$ cat src/rtl/decode_pkg.sv
// Shared definitions for the RV32 decode stage: opcodes, funct7 constants,
// control encodings, the control bundle type and operand-use helpers.
package decode_pkg;

  // Major opcodes recognised by the decoder.
  localparam logic [6:0] OPC_RTYPE  = 7'b0110011;
  localparam logic [6:0] OPC_LOAD   = 7'b0000011;
  localparam logic [6:0] OPC_STORE  = 7'b0100011;
  localparam logic [6:0] OPC_BRANCH = 7'b1100011;
  localparam logic [6:0] OPC_IALU   = 7'b0010011;
  localparam logic [6:0] OPC_JAL    = 7'b1101111;
  localparam logic [6:0] OPC_JALR   = 7'b1100111;
  localparam logic [6:0] OPC_LUI    = 7'b0110111;
  localparam logic [6:0] OPC_AUIPC  = 7'b0010111;

  // R-type funct7 values: base ALU ops, SUB/SRA, and the M extension.
  localparam logic [6:0] F7_BASE = 7'b0000000;
  localparam logic [6:0] F7_ALT  = 7'b0100000;
  localparam logic [6:0] F7_MEXT = 7'b0000001;

  typedef enum logic [1:0] {
    ALU_ADD    = 2'b00,
    ALU_BRANCH = 2'b01,
    ALU_RTYPE  = 2'b10,
    ALU_ITYPE  = 2'b11
  } alu_op_e;

  typedef enum logic [1:0] {
    JUMP_NONE = 2'b00,
    JUMP_JAL  = 2'b01,
    JUMP_JALR = 2'b10
  } jump_e;

  typedef enum logic [1:0] {
    UPPER_NONE  = 2'b00,
    UPPER_LUI   = 2'b01,
    UPPER_AUIPC = 2'b10
  } upper_e;

  typedef struct packed {
    logic    alu_src;
    logic    mem_to_reg;
    logic    reg_write;
    logic    mem_read;
    logic    mem_write;
    logic    branch;
    alu_op_e alu_op;
    jump_e   jump;
    upper_e  upper_imm;
  } ctrl_t;

  // Instruction formats that actually read rs1 / rs2; only these can
  // depend on an in-flight load.
  function automatic logic reads_rs1(input logic [6:0] opcode);
    return opcode inside {OPC_RTYPE, OPC_IALU, OPC_LOAD, OPC_STORE,
                          OPC_BRANCH, OPC_JALR};
  endfunction

  function automatic logic reads_rs2(input logic [6:0] opcode);
    return opcode inside {OPC_RTYPE, OPC_STORE, OPC_BRANCH};
  endfunction

endpackage

$ cat src/rtl/decode_ctrl.sv
// Combinational main decoder: opcode/funct7 -> control bundle + illegal flag.
// Ports:
//   opcode  in  7   instruction[6:0]
//   funct7  in  7   instruction[31:25]
//   ctrl    out     control bundle (all zero when illegal)
//   illegal out 1   unsupported opcode or R-type funct7
module decode_ctrl
  import decode_pkg::*;
#(
  parameter bit EN_MEXT = 1'b1
) (
  input  logic [6:0] opcode,
  input  logic [6:0] funct7,
  output ctrl_t      ctrl,
  output logic       illegal
);

  logic funct7_ok;

  assign funct7_ok = (funct7 == F7_BASE) || (funct7 == F7_ALT) ||
                     (EN_MEXT && (funct7 == F7_MEXT));

  always_comb begin
    // NOTE: every output gets a default before the case, so no path can
    // leave a bit unassigned and infer a latch.
    ctrl    = '0;
    illegal = 1'b0;
    case (opcode)
      OPC_RTYPE: begin
        ctrl.reg_write = 1'b1;
        ctrl.alu_op    = ALU_RTYPE;
        illegal        = ~funct7_ok;
      end
      OPC_LOAD: begin
        ctrl.alu_src    = 1'b1;
        ctrl.mem_to_reg = 1'b1;
        ctrl.reg_write  = 1'b1;
        ctrl.mem_read   = 1'b1;
      end
      OPC_STORE: begin
        ctrl.alu_src   = 1'b1;
        ctrl.mem_write = 1'b1;
      end
      OPC_BRANCH: begin
        ctrl.branch = 1'b1;
        ctrl.alu_op = ALU_BRANCH;
      end
      OPC_IALU: begin
        ctrl.alu_src   = 1'b1;
        ctrl.reg_write = 1'b1;
        ctrl.alu_op    = ALU_ITYPE;
      end
      OPC_JAL: begin
        ctrl.reg_write = 1'b1;
        ctrl.alu_op    = ALU_ITYPE;
        ctrl.jump      = JUMP_JAL;
      end
      OPC_JALR: begin
        ctrl.reg_write = 1'b1;
        ctrl.alu_op    = ALU_ITYPE;
        ctrl.jump      = JUMP_JALR;
      end
      OPC_LUI: begin
        ctrl.alu_src   = 1'b1;
        ctrl.reg_write = 1'b1;
        ctrl.upper_imm = UPPER_LUI;
      end
      OPC_AUIPC: begin
        ctrl.alu_src   = 1'b1;
        ctrl.reg_write = 1'b1;
        ctrl.upper_imm = UPPER_AUIPC;
      end
      default: illegal = 1'b1;
    endcase
    // Illegal bundles travel downstream inert.
    if (illegal) ctrl = '0;
  end

endmodule

$ cat src/rtl/decode_stage.sv
// Registered decode stage between IF/ID and ID/EX. Accepts one instruction
// per cycle (valid/ready), presents the decoded bundle one cycle later, and
// inserts a single bubble when an instruction needs the result of a load
// that has just left this stage.
// Ports:
//   clk_i, rst_i (async, active-low)
//   in_valid_i/in_ready_o, instr_i, pc_i        upstream handshake + payload
//   flush_i                                      kill bundle and interlock
//   out_valid_o/out_ready_i                      downstream handshake
//   out_pc_o, out_instr_o                        registered PC / instruction
//   ALUSrc_o..Branch_o, ALUOp_o, Jump_o,
//   UpperImm_o, rs1_o, rs2_o, rd_o, illegal_o    registered control bundle
module decode_stage
  import decode_pkg::*;
#(
  parameter int XLEN      = 32,
  parameter bit EN_MEXT   = 1'b1,
  parameter bit HAZARD_EN = 1'b1
) (
  input  logic            clk_i,
  input  logic            rst_i,
  input  logic            in_valid_i,
  output logic            in_ready_o,
  input  logic [31:0]     instr_i,
  input  logic [XLEN-1:0] pc_i,
  input  logic            flush_i,
  output logic            out_valid_o,
  input  logic            out_ready_i,
  output logic [XLEN-1:0] out_pc_o,
  output logic [31:0]     out_instr_o,
  output logic            ALUSrc_o,
  output logic            MemtoReg_o,
  output logic            RegWrite_o,
  output logic            MemRead_o,
  output logic            MemWrite_o,
  output logic            Branch_o,
  output logic [1:0]      ALUOp_o,
  output logic [1:0]      Jump_o,
  output logic [1:0]      UpperImm_o,
  output logic [4:0]      rs1_o,
  output logic [4:0]      rs2_o,
  output logic [4:0]      rd_o,
  output logic            illegal_o
);

  ctrl_t           dec_ctrl;
  logic            dec_illegal;

  logic            out_valid_q;
  logic [XLEN-1:0] pc_q;
  logic [31:0]     instr_q;
  ctrl_t           ctrl_q;
  logic            illegal_q;

  logic            ld_pend_q;
  logic [4:0]      ld_rd_q;

  logic            dependency;
  logic            stall;
  logic            accept;
  logic            transfer;
  logic            ld_set;
  logic            ld_clear;

  decode_ctrl #(
    .EN_MEXT (EN_MEXT)
  ) u_ctrl (
    .opcode  (instr_i[6:0]),
    .funct7  (instr_i[31:25]),
    .ctrl    (dec_ctrl),
    .illegal (dec_illegal)
  );

  // Incoming instruction reads the register the last load is still filling.
  assign dependency = (reads_rs1(instr_i[6:0]) && (instr_i[19:15] == ld_rd_q)) ||
                      (reads_rs2(instr_i[6:0]) && (instr_i[24:20] == ld_rd_q));
  assign stall      = HAZARD_EN && ld_pend_q && in_valid_i && dependency;

  assign in_ready_o = (~out_valid_q | out_ready_i) & ~flush_i & ~stall;
  assign accept     = in_valid_i & in_ready_o;
  assign transfer   = out_valid_q & out_ready_i;

  // x0 loads never create a hazard.
  assign ld_set     = HAZARD_EN && transfer && ctrl_q.mem_read &&
                      (instr_q[11:7] != 5'd0);
  // Pending load has advanced one more slot once downstream moves again.
  assign ld_clear   = ld_pend_q & out_ready_i;

  // Output register. Data only loads on accept, which already excludes flush
  // and backpressure, so the bundle holds while stalled.
  always_ff @(posedge clk_i or negedge rst_i) begin
    // NOTE: state is updated with non-blocking assignments only, so every
    // register samples pre-edge values regardless of statement order.
    if (!rst_i) begin
      out_valid_q <= 1'b0;
      pc_q        <= '0;
      instr_q     <= '0;
      ctrl_q      <= '0;
      illegal_q   <= 1'b0;
    end else if (flush_i) begin
      out_valid_q <= 1'b0;
    end else if (accept) begin
      out_valid_q <= 1'b1;
      pc_q        <= pc_i;
      instr_q     <= instr_i;
      ctrl_q      <= dec_ctrl;
      illegal_q   <= dec_illegal;
    end else if (transfer) begin
      out_valid_q <= 1'b0;
    end
  end

  // Load-use interlock; a new load leaving wins over the clear.
  always_ff @(posedge clk_i or negedge rst_i) begin
    if (!rst_i) begin
      ld_pend_q <= 1'b0;
      ld_rd_q   <= 5'd0;
    end else if (flush_i) begin
      ld_pend_q <= 1'b0;
    end else if (ld_set) begin
      ld_pend_q <= 1'b1;
      ld_rd_q   <= instr_q[11:7];
    end else if (ld_clear) begin
      ld_pend_q <= 1'b0;
    end
  end

  assign out_valid_o = out_valid_q;
  assign out_pc_o    = pc_q;
  assign out_instr_o = instr_q;
  assign ALUSrc_o    = ctrl_q.alu_src;
  assign MemtoReg_o  = ctrl_q.mem_to_reg;
  assign RegWrite_o  = ctrl_q.reg_write;
  assign MemRead_o   = ctrl_q.mem_read;
  assign MemWrite_o  = ctrl_q.mem_write;
  assign Branch_o    = ctrl_q.branch;
  assign ALUOp_o     = ctrl_q.alu_op;
  assign Jump_o      = ctrl_q.jump;
  assign UpperImm_o  = ctrl_q.upper_imm;
  assign rs1_o       = instr_q[19:15];
  assign rs2_o       = instr_q[24:20];
  assign rd_o        = instr_q[11:7];
  assign illegal_o   = illegal_q;

endmodule

$ cat config.mk
export PLATFORM = ihp-sg13g2
export DESIGN_NAME = decode_stage
export DESIGN_NICKNAME = d
export VERILOG_FILES = /design/src/rtl/decode_pkg.sv /design/src/rtl/decode_ctrl.sv /design/src/rtl/decode_stage.sv
export SDC_FILE = /design/constraint.sdc
export NUM_CORES = 1
export LEC_CHECK = 0
export BUFFER_PORTS_ARGS = -buffer_cell sg13g2_buf_1
export CAP_MARGIN = 10
export CELL_PAD_IN_SITES_DETAIL_PLACEMENT = 0
export CELL_PAD_IN_SITES_GLOBAL_PLACEMENT = 1
export CORE_MARGIN = 25
export CORE_UTILIZATION = 36
export DETAILED_ROUTE_END_ITERATION = 6
export PLACE_DENSITY_LB_ADDON = 0.1
export SLEW_MARGIN = 20
export SYNTH_ARGS = -nofsm -noshare
export SYNTH_HDL_FRONTEND = slang
export SYNTH_SLANG_ARGS = --single-unit
export TNS_END_PERCENT = 100
$ cat constraint.sdc
create_clock -name clk_i -period 1.3 [get_ports clk_i]
set_clock_uncertainty 0.15 [all_clocks]
set_input_delay 0.13 -clock clk_i [delete_from_list [all_inputs] [get_ports clk_i]]
set_output_delay 0.13 -clock clk_i [all_outputs]
set_load 0.03 [all_outputs]
==> out/qor.yml, run 1 <==
pwr:
  p_int_mw: 5.37
  switchingPower_mw: 1.52
  vdd_ir_drop_max_mv: 7.71
  pwr-share-comb: 0.187
  power_density_nw_per_um2: 686
  pwr-share-clk: 0.238
  share_seq_of_total_power: 0.575
  p_sw_frac: 0.221
  p_leak_nw: 574
floorplan:
  io_pins: 163
  coreArea_um2: 18000
  start_util: 0.374
  rows: 35
  die_h_um: 187
  tapCellCount: 0
  dieArea_um2: 34800
  fp.dieW_um: 187
global_route:
  grtUsageTotal: 0.0651
  grt_antenna_before_repair: 0
  grt_max_degree: 17
  grt_overflow: 0
  grt_pass1_vias: 3379
  grt_pass1_wl_um: 24600
sta:
  rsz0062_at_grt: "yes"
  drv_fanout: 1
  fin_crit_sh: 1.16
  final_max_slew_viol_count: 0
  maxSlewHeadroom: 0.890
  max_freq_mhz: 665
  tightest_slew_ps: 277
  hold_violations: 0
  setup_viol: 77
  min_period_ps: 1500
  timing.final.ws_setup_ps: -205
cells_and_area:
  layout.nets: 632
  drive_gt1_frac: 0.0889
  multi_input_area_um2: 2180
  syn2layout_area_growth_pct: 49.7
  final_cell_mix: "buf_1 (218), mux2_1 (81), dfrbpq_1 (79), dlygate4sd3_1 (66), buf_8 (26)"
  regArea_um2: 4070
  utilization: 0.560
  fill_cells: 969
  final_common_cell: "buf_1"
  n_antenna_cell: 0
outcome:
  status: "finished, violations left"
  violations: "fanout limit, setup timing"
clock_network:
  cts.sinks: 83
  clock-root-buffer: "buf_4"
  clockBufferDepth: 2
  cts.clk_slew.worst_paths_ps: 30
  clk_latency_ps: 330
  cts_tree: "built"
  htreeDepth: 4
  numCtsBuffers: 17
route:
  wl_per_cell_um: 28.9
  dr.pass1.iters: 4
  ant_nets: 0
  drc: 0
  vias: 2903
  drt-total-wl_um: 16600
  drt-vias-per-instance: 5.06
  drtIter0Drc: 91
setup_path:
  reg2reg_slack_ps: -200
  start_kind: "register"
  cp_data_required_time_ps: 1020
  critPathMaxFanout: 3
  end_kind: "primary output"
  slowest_stage: "dfrbpq_2"
  slowest_delay_ps: 200
  critical_path.top_delay_family: "simple AND/OR/NAND/NOR gates"
  reg2regPathDepth: 8
  r2r_end: "out_pc_o[9]$_DFFE_PN0P_"
  cp_cell_sequence: "xor2_1, nor4_2, nand4_1, buf_1, and3_1, buf_4"
  cp_data_arrival_time_ps: 1220
  timing.critical_path.buf_inv: 2
  regToRegStartpoint: "ld_rd_q[1]$_DFFE_PN0P_"
  critPathKind: "reg2out"
synth:
  ys_ff_latch: 83
  synthesis.instances: 262
  yosysSeqAreaShare: 0.605
  syn-cell-area_um2: 6720
  syn_area_per_cell_um2: 25.6
  yosys_warnings: 1
  ys_types: 28
  synth_ff_type: "dfrbpq_1"
  synthesis.nets: 331
placement:
  hpwl_um: 13100
  io_buffers: 162
  pre_cts_ws_ps: -194
  place.gp.congestion: 0.531
min_path:
  hp-class: "in2async"
run:
  cap_violations: 0
==> worst reg2reg max path: cells and delay by family (launching register included) <==
kind / cells / stage delay, ps
flops: 1 / 200
buf+inv: 3 / 380
simple gates: 3 / 410
mux: 1 / 160
xor+xnor: 1 / 110
==> per-stage QoR <==
stage | hold WS [ps] | instances | instance area [µm²] | total power [mW] | setup TNS [ps]
global route | 6.57 | 574 | 10100 | 7.18 | -18490
detailed placement | 138 | 471 | 8150 | 5.14 | -11710
floorplan | 32.7 | 262 | 6720 | 4.73 | -1310
finish | 30.6 | 574 | 10100 | 6.90 | -12480
global placement | 134 | 471 | 8150 | 5.13 | -10860
CTS | 22.3 | 573 | 9970 | 6.97 | -12870
==> final cells by class <==
class / instances / area share
Timing Repair Buffer: 309 / 0.329
Sequential cell: 83 / 0.405
Clock inverter: 13 / 0.00704
Clock buffer: 17 / 0.0390
Multi-Input combinational cell: 146 / 0.217
Inverter: 6 / 0.00325
==> worst max-delay path by stage <==
stage,startpoint,endpoint,slack [ps],cells past startpoint
after global placement,instr_i[3],out_pc_o[23]$_DFFE_PN0P_,-180,8
after global routing,ld_rd_q[1]$_DFFE_PN0P_,out_pc_o[11]$_DFFE_PN0P_,-290,8
final,ld_rd_q[1]$_DFFE_PN0P_,in_ready_o,-200,6
after detailed placement,instr_i[23],out_instr_o[2]$_DFFE_PN0P_,-190,8
after floorplan,ld_rd_q[1]$_DFFE_PN0P_,out_instr_o[7]$_DFFE_PN0P_,-30,8
after CTS,ld_rd_q[3]$_DFFE_PN0P_,in_ready_o,-230,6
==> Yosys cell counts (4+ instances only) <==
cell	n	share of area
dfrbpq_1	83	0.61
mux2_1	81	0.22
buf_1	16	0.017
a21oi_1	9	0.012
xor2_1	9	0.019
inv_1	6	0.0049
buf_16	5	0.034
nand4_1	5	0.0081
nor2_1	5	0.0054
buf_8	4	0.014
nand2_1	4	0.0043
nor3_1	4	0.0054
nor4_1	4	0.0065
==> sequential cells by signal (all words and copies together), names as in the netlist <==
| register | cells |
|---|---|
| ALUOp_o | 2 |
| ALUSrc_o | 1 |
| Branch_o | 1 |
| Jump_o | 2 |
| MemWrite_o | 1 |
| MemtoReg_o | 1 |
| RegWrite_o | 1 |
| UpperImm_o | 2 |
| illegal_o | 1 |
| ld_pend_q | 1 |
| ld_rd_q | 5 |
| out_instr_o | 32 |
| out_pc_o | 32 |
| out_valid_o | 1 |
==> per-layer routing <==
layer / GRT usage / routed length, µm / up-vias / part of all wire
Metal1: - / - / 1590 / -
Metal2: 0.152 / 8510 / 1301 / 0.51
Metal3: 0.112 / 7990 / 12 / 0.48
Metal5: 0 / 0 / - / 0
Metal4: 0 / 81 / 0 / 0.0049
==> power groups by stage <==
stage / Clock, mW / Sequential, mW / Combinational (mW)
2_1_floorplan: 0 / 4.30 / 0.430
3_3_place_gp: 0 / 4.00 / 1.14
3_5_place_dp: 0 / 4.00 / 1.14
4_1_cts: 1.69 / 3.97 / 1.30
5_1_grt: 1.79 / 4.00 / 1.39
6_report: 1.64 / 3.97 / 1.29
==> cell families (layout without fill, tap and decap cells) <==
family	Yosys count	in the layout	synth area share
DFF	83	83	0.605
muxes	81	81	0.219
buffers and inverters	33	345	0.0735
AOI/OAI and AO/OA	14	14	0.0205
xor gates and xnor gates	10	10	0.0216
and+or+nand+nor	41	41	0.0605
==> what timing repair did <==
item	in CTS	in global routing
resized for setup	20	6
gates cloned	0	0
hold buffers	66	0
setup buffers	6	1
hold endpoints to repair	65	0
endpoints found under the setup margin	77	77
pin swaps	4	3
(Power assumes the default switching activity.)
==> inputs of run 2 (changes only) <==
CORE_UTILIZATION = 43   (was 36)
clock period = 1.84 ns   (was 1.3 ns; I/O delays follow)
==> run 2 against run 1 <==
  * The flow finishes with violations (hold timing, fanout limit)
  * Critical endpoint unchanged
  * Sequential power shrank 29%
  * Cell area fell by 8.4%
  * Via count shrank 3.1%
  * Critical path depth is 1 higher
  * Clock power is 29% lower
  * Global-route usage grew 0.66 points
  * Largest cell class unchanged
  * Sequential share of layout area rose by 3.6 points
  * Highest routed layer unchanged
  * Worst hold slack got worse by 33 ps
  * Die area shrank 12%
==> out/qor.yml, run 2 (synthesis gave the netlist of run 1 again) <==
outcome:
  status: "finished, violations left"
  violations: "hold timing, fanout limit"
clock_network:
  cts.sinks: 83  # unchanged
  clk_latency_ps: 330  # about the same
  clockBufferDepth: 2  # unchanged
  cts_tree: "built"
  cts_setup_buffers: 0  # -6
  htreeDepth: 4  # unchanged
  clock-root-buffer: "buf_4"
  numCtsBuffers: 17  # unchanged
  cts.clk_slew.worst_paths_ps: 40  # about the same
cells_and_area:
  fill_cells: 730  # -25%
  final_common_cell: "buf_1"
  n_antenna_cell: 0  # unchanged
  syn2layout_area_growth_pct: 37.1
  stdcell_count: 522  # -9.1%
  layout.nets: 580  # -8.2%
  utilization: 0.613  # +0.0530
  drive_gt1_frac: 0.0632  # -0.0256
  final_area_um2: 9210  # -8.4%
  final_cell_mix: "buf_1 (180), dfrbpq_1 (83), mux2_1 (81), dlygate4sd3_1 (64), inv_1 (19)"
global_route:
  grt_overflow: 0  # unchanged
  grtUsageTotal: 0.0717  # +0.00656
  grt_antenna_before_repair: 0  # unchanged
  grt_pass1_wl_um: 24100  # -2.2%
  grt_pass1_vias: 3156  # -6.6%
  grt_max_degree: 17  # unchanged
floorplan:
  coreArea_um2: 15000  # -16%
  rows: 32  # -8.6%
  fp.dieW_um: 175  # -6.2%
  tapCellCount: 0  # unchanged
  dieArea_um2: 30600  # -12%
  start_util: 0.447  # +0.0729
  die_h_um: 175  # -6.2%
  io_pins: 163  # unchanged
pwr:
  switchingPower_mw: 1.07  # -29%
  power_density_nw_per_um2: 522  # -24%
  pwr-share-clk: 0.241  # +0.003
  p_sw_frac: 0.223  # +0.00255
  power_mw: 4.81  # -30%
  pwr-share-comb: 0.176  # -0.011
  vdd_ir_drop_max_mv: 7.67  # -0.51%
  p_int_mw: 3.74  # -30%
  share_seq_of_total_power: 0.583  # +0.008
  p_leak_nw: 440  # -23%
route:
  drtIter0Drc: 126  # +38%
  drc: 0  # unchanged
  drt-total-wl_um: 16300  # -1.7%
  wl_metal3_um: 7100  # -11%
  vias: 2813  # -3.1%
  wl_per_cell_um: 31.2  # +8.1%
  wl_metal2_um: 9130  # +7.3%
  ant_nets: 0  # unchanged
  drt-vias-per-instance: 5.39  # +6.6%
  dr.pass1.iters: 4  # unchanged
  wl_metal4_um: 65  # -20%
run:
  cap_violations: 0  # unchanged
placement:
  io_buffers: 162  # unchanged
  placed_area_um2: 7700  # -5.5%
  placed_cells: 429  # -8.9%
  place.gp.congestion: 0.551  # +3.7%
  hpwl_um: 12400  # -4.8%
min_path:
  hp-class: "in2async"
setup_path:
  cp_data_arrival_time_ps: 1400  # +180 ps
  cp_data_required_time_ps: 1510  # +490 ps
  end_kind: "primary output"
  start_kind: "input pin"
  critPathKind: "in2out"
  critPathMaxFanout: 3  # unchanged
sta:
  rsz0062_at_grt: "no"
  whs_ps: -1.93  # -32.5 ps
  timing.setup.tns_ps: 0  # +12480 ps
  maxSlewHeadroom: 0.872  # -0.0178
  final_max_slew_viol_count: 0  # unchanged
  min_period_ps: 1730
  fin_crit_sh: 0.942
  hold_violations: 3  # +3
  max_freq_mhz: 577
  setup_viol: 0  # -100%
  drv_fanout: 1  # unchanged
  tightest_slew_ps: 321  # +44.7 ps
[run 2: cell types whose count changed in the layout (fill, tap and decap cells not counted), moves of 4 or more]
cell      previous run  this run
buf_1              218       180
buf_16               7         0
buf_2                4        11
buf_8               26        16
dfrbpq_1            79        83
dfrbpq_2             4         0
[run 2: critical path: stages]
cell and delay [ps]:
dlygate4sd3_1 360, buf_1 90, xor2_1 110, nor4_2 160, nand4_1 210, and3_1 140
buf_1 150
[run 2: per-layer routing]
metal | part of all wire | global-route usage
Metal4 | 0.0040 | 0
Metal5 | 0 | 0
Metal3 | 0.44 | 0.111
Metal2 | 0.56 | 0.184
[run 2: area by class of cell]
class / count / area, µm² / share of cell area
Sequential cell: 83 / 4070 / 0.441
Timing Repair Buffer: 257 / 2480 / 0.269
Multi-Input combinational cell: 146 / 2170 / 0.236
Clock buffer: 17 / 392 / 0.0425
Clock inverter: 13 / 70.8 / 0.00768
Inverter: 6 / 32.7 / 0.00355
[run 2: through the flow]
step,setup WS [ps],hold slack [ps]
3_5_place_dp,87.5,140
2_1_floorplan,460,86.7
4_1_cts,18.9,11.4
5_1_grt,3.74,6.83
6_report,107,-1.93
3_3_place_gp,125,144
[run 2: path summary, 6_finish.rpt]
check | cells after the start | startpoint | slack [ps] | endpoint
min reg2reg | 2 | ld_pend_q$_DFFE_PN0P_ | 150 | ld_pend_q$_DFFE_PN0P_
max reg2reg | 7 | ld_rd_q[2]$_DFFE_PN0P_ | 200 | out_pc_o[31]$_DFFE_PN0P_
max in group asynchronous | 3 | rst_i | 1010 | out_instr_o[3]$_DFFE_PN0P_
max | 7 | instr_i[20] | 110 | in_ready_o
min in group clk_i | 3 | instr_i[4] | 70 | out_instr_o[4]$_DFFE_PN0P_
min | 1 | rst_i | -2 | out_pc_o[24]$_DFFE_PN0P_
[run 2: repair_timing]
action / CTS / global route
hold buffers: 64 / 0
gates resized for setup: 0 / 1
hold endpoints to repair: 63 / 0
endpoints found under the setup margin: 0 / 60
[run 2: power groups by stage]
stage          Sequential, mW  Clock, mW  Combinational [mW]
6_report                 2.80       1.16               0.848
5_1_grt                  2.83       1.25               0.909
4_1_cts                  2.80       1.18               0.860
3_5_place_dp             2.82          0               0.774
3_3_place_gp             2.82          0               0.771
2_1_floorplan            3.04          0               0.303
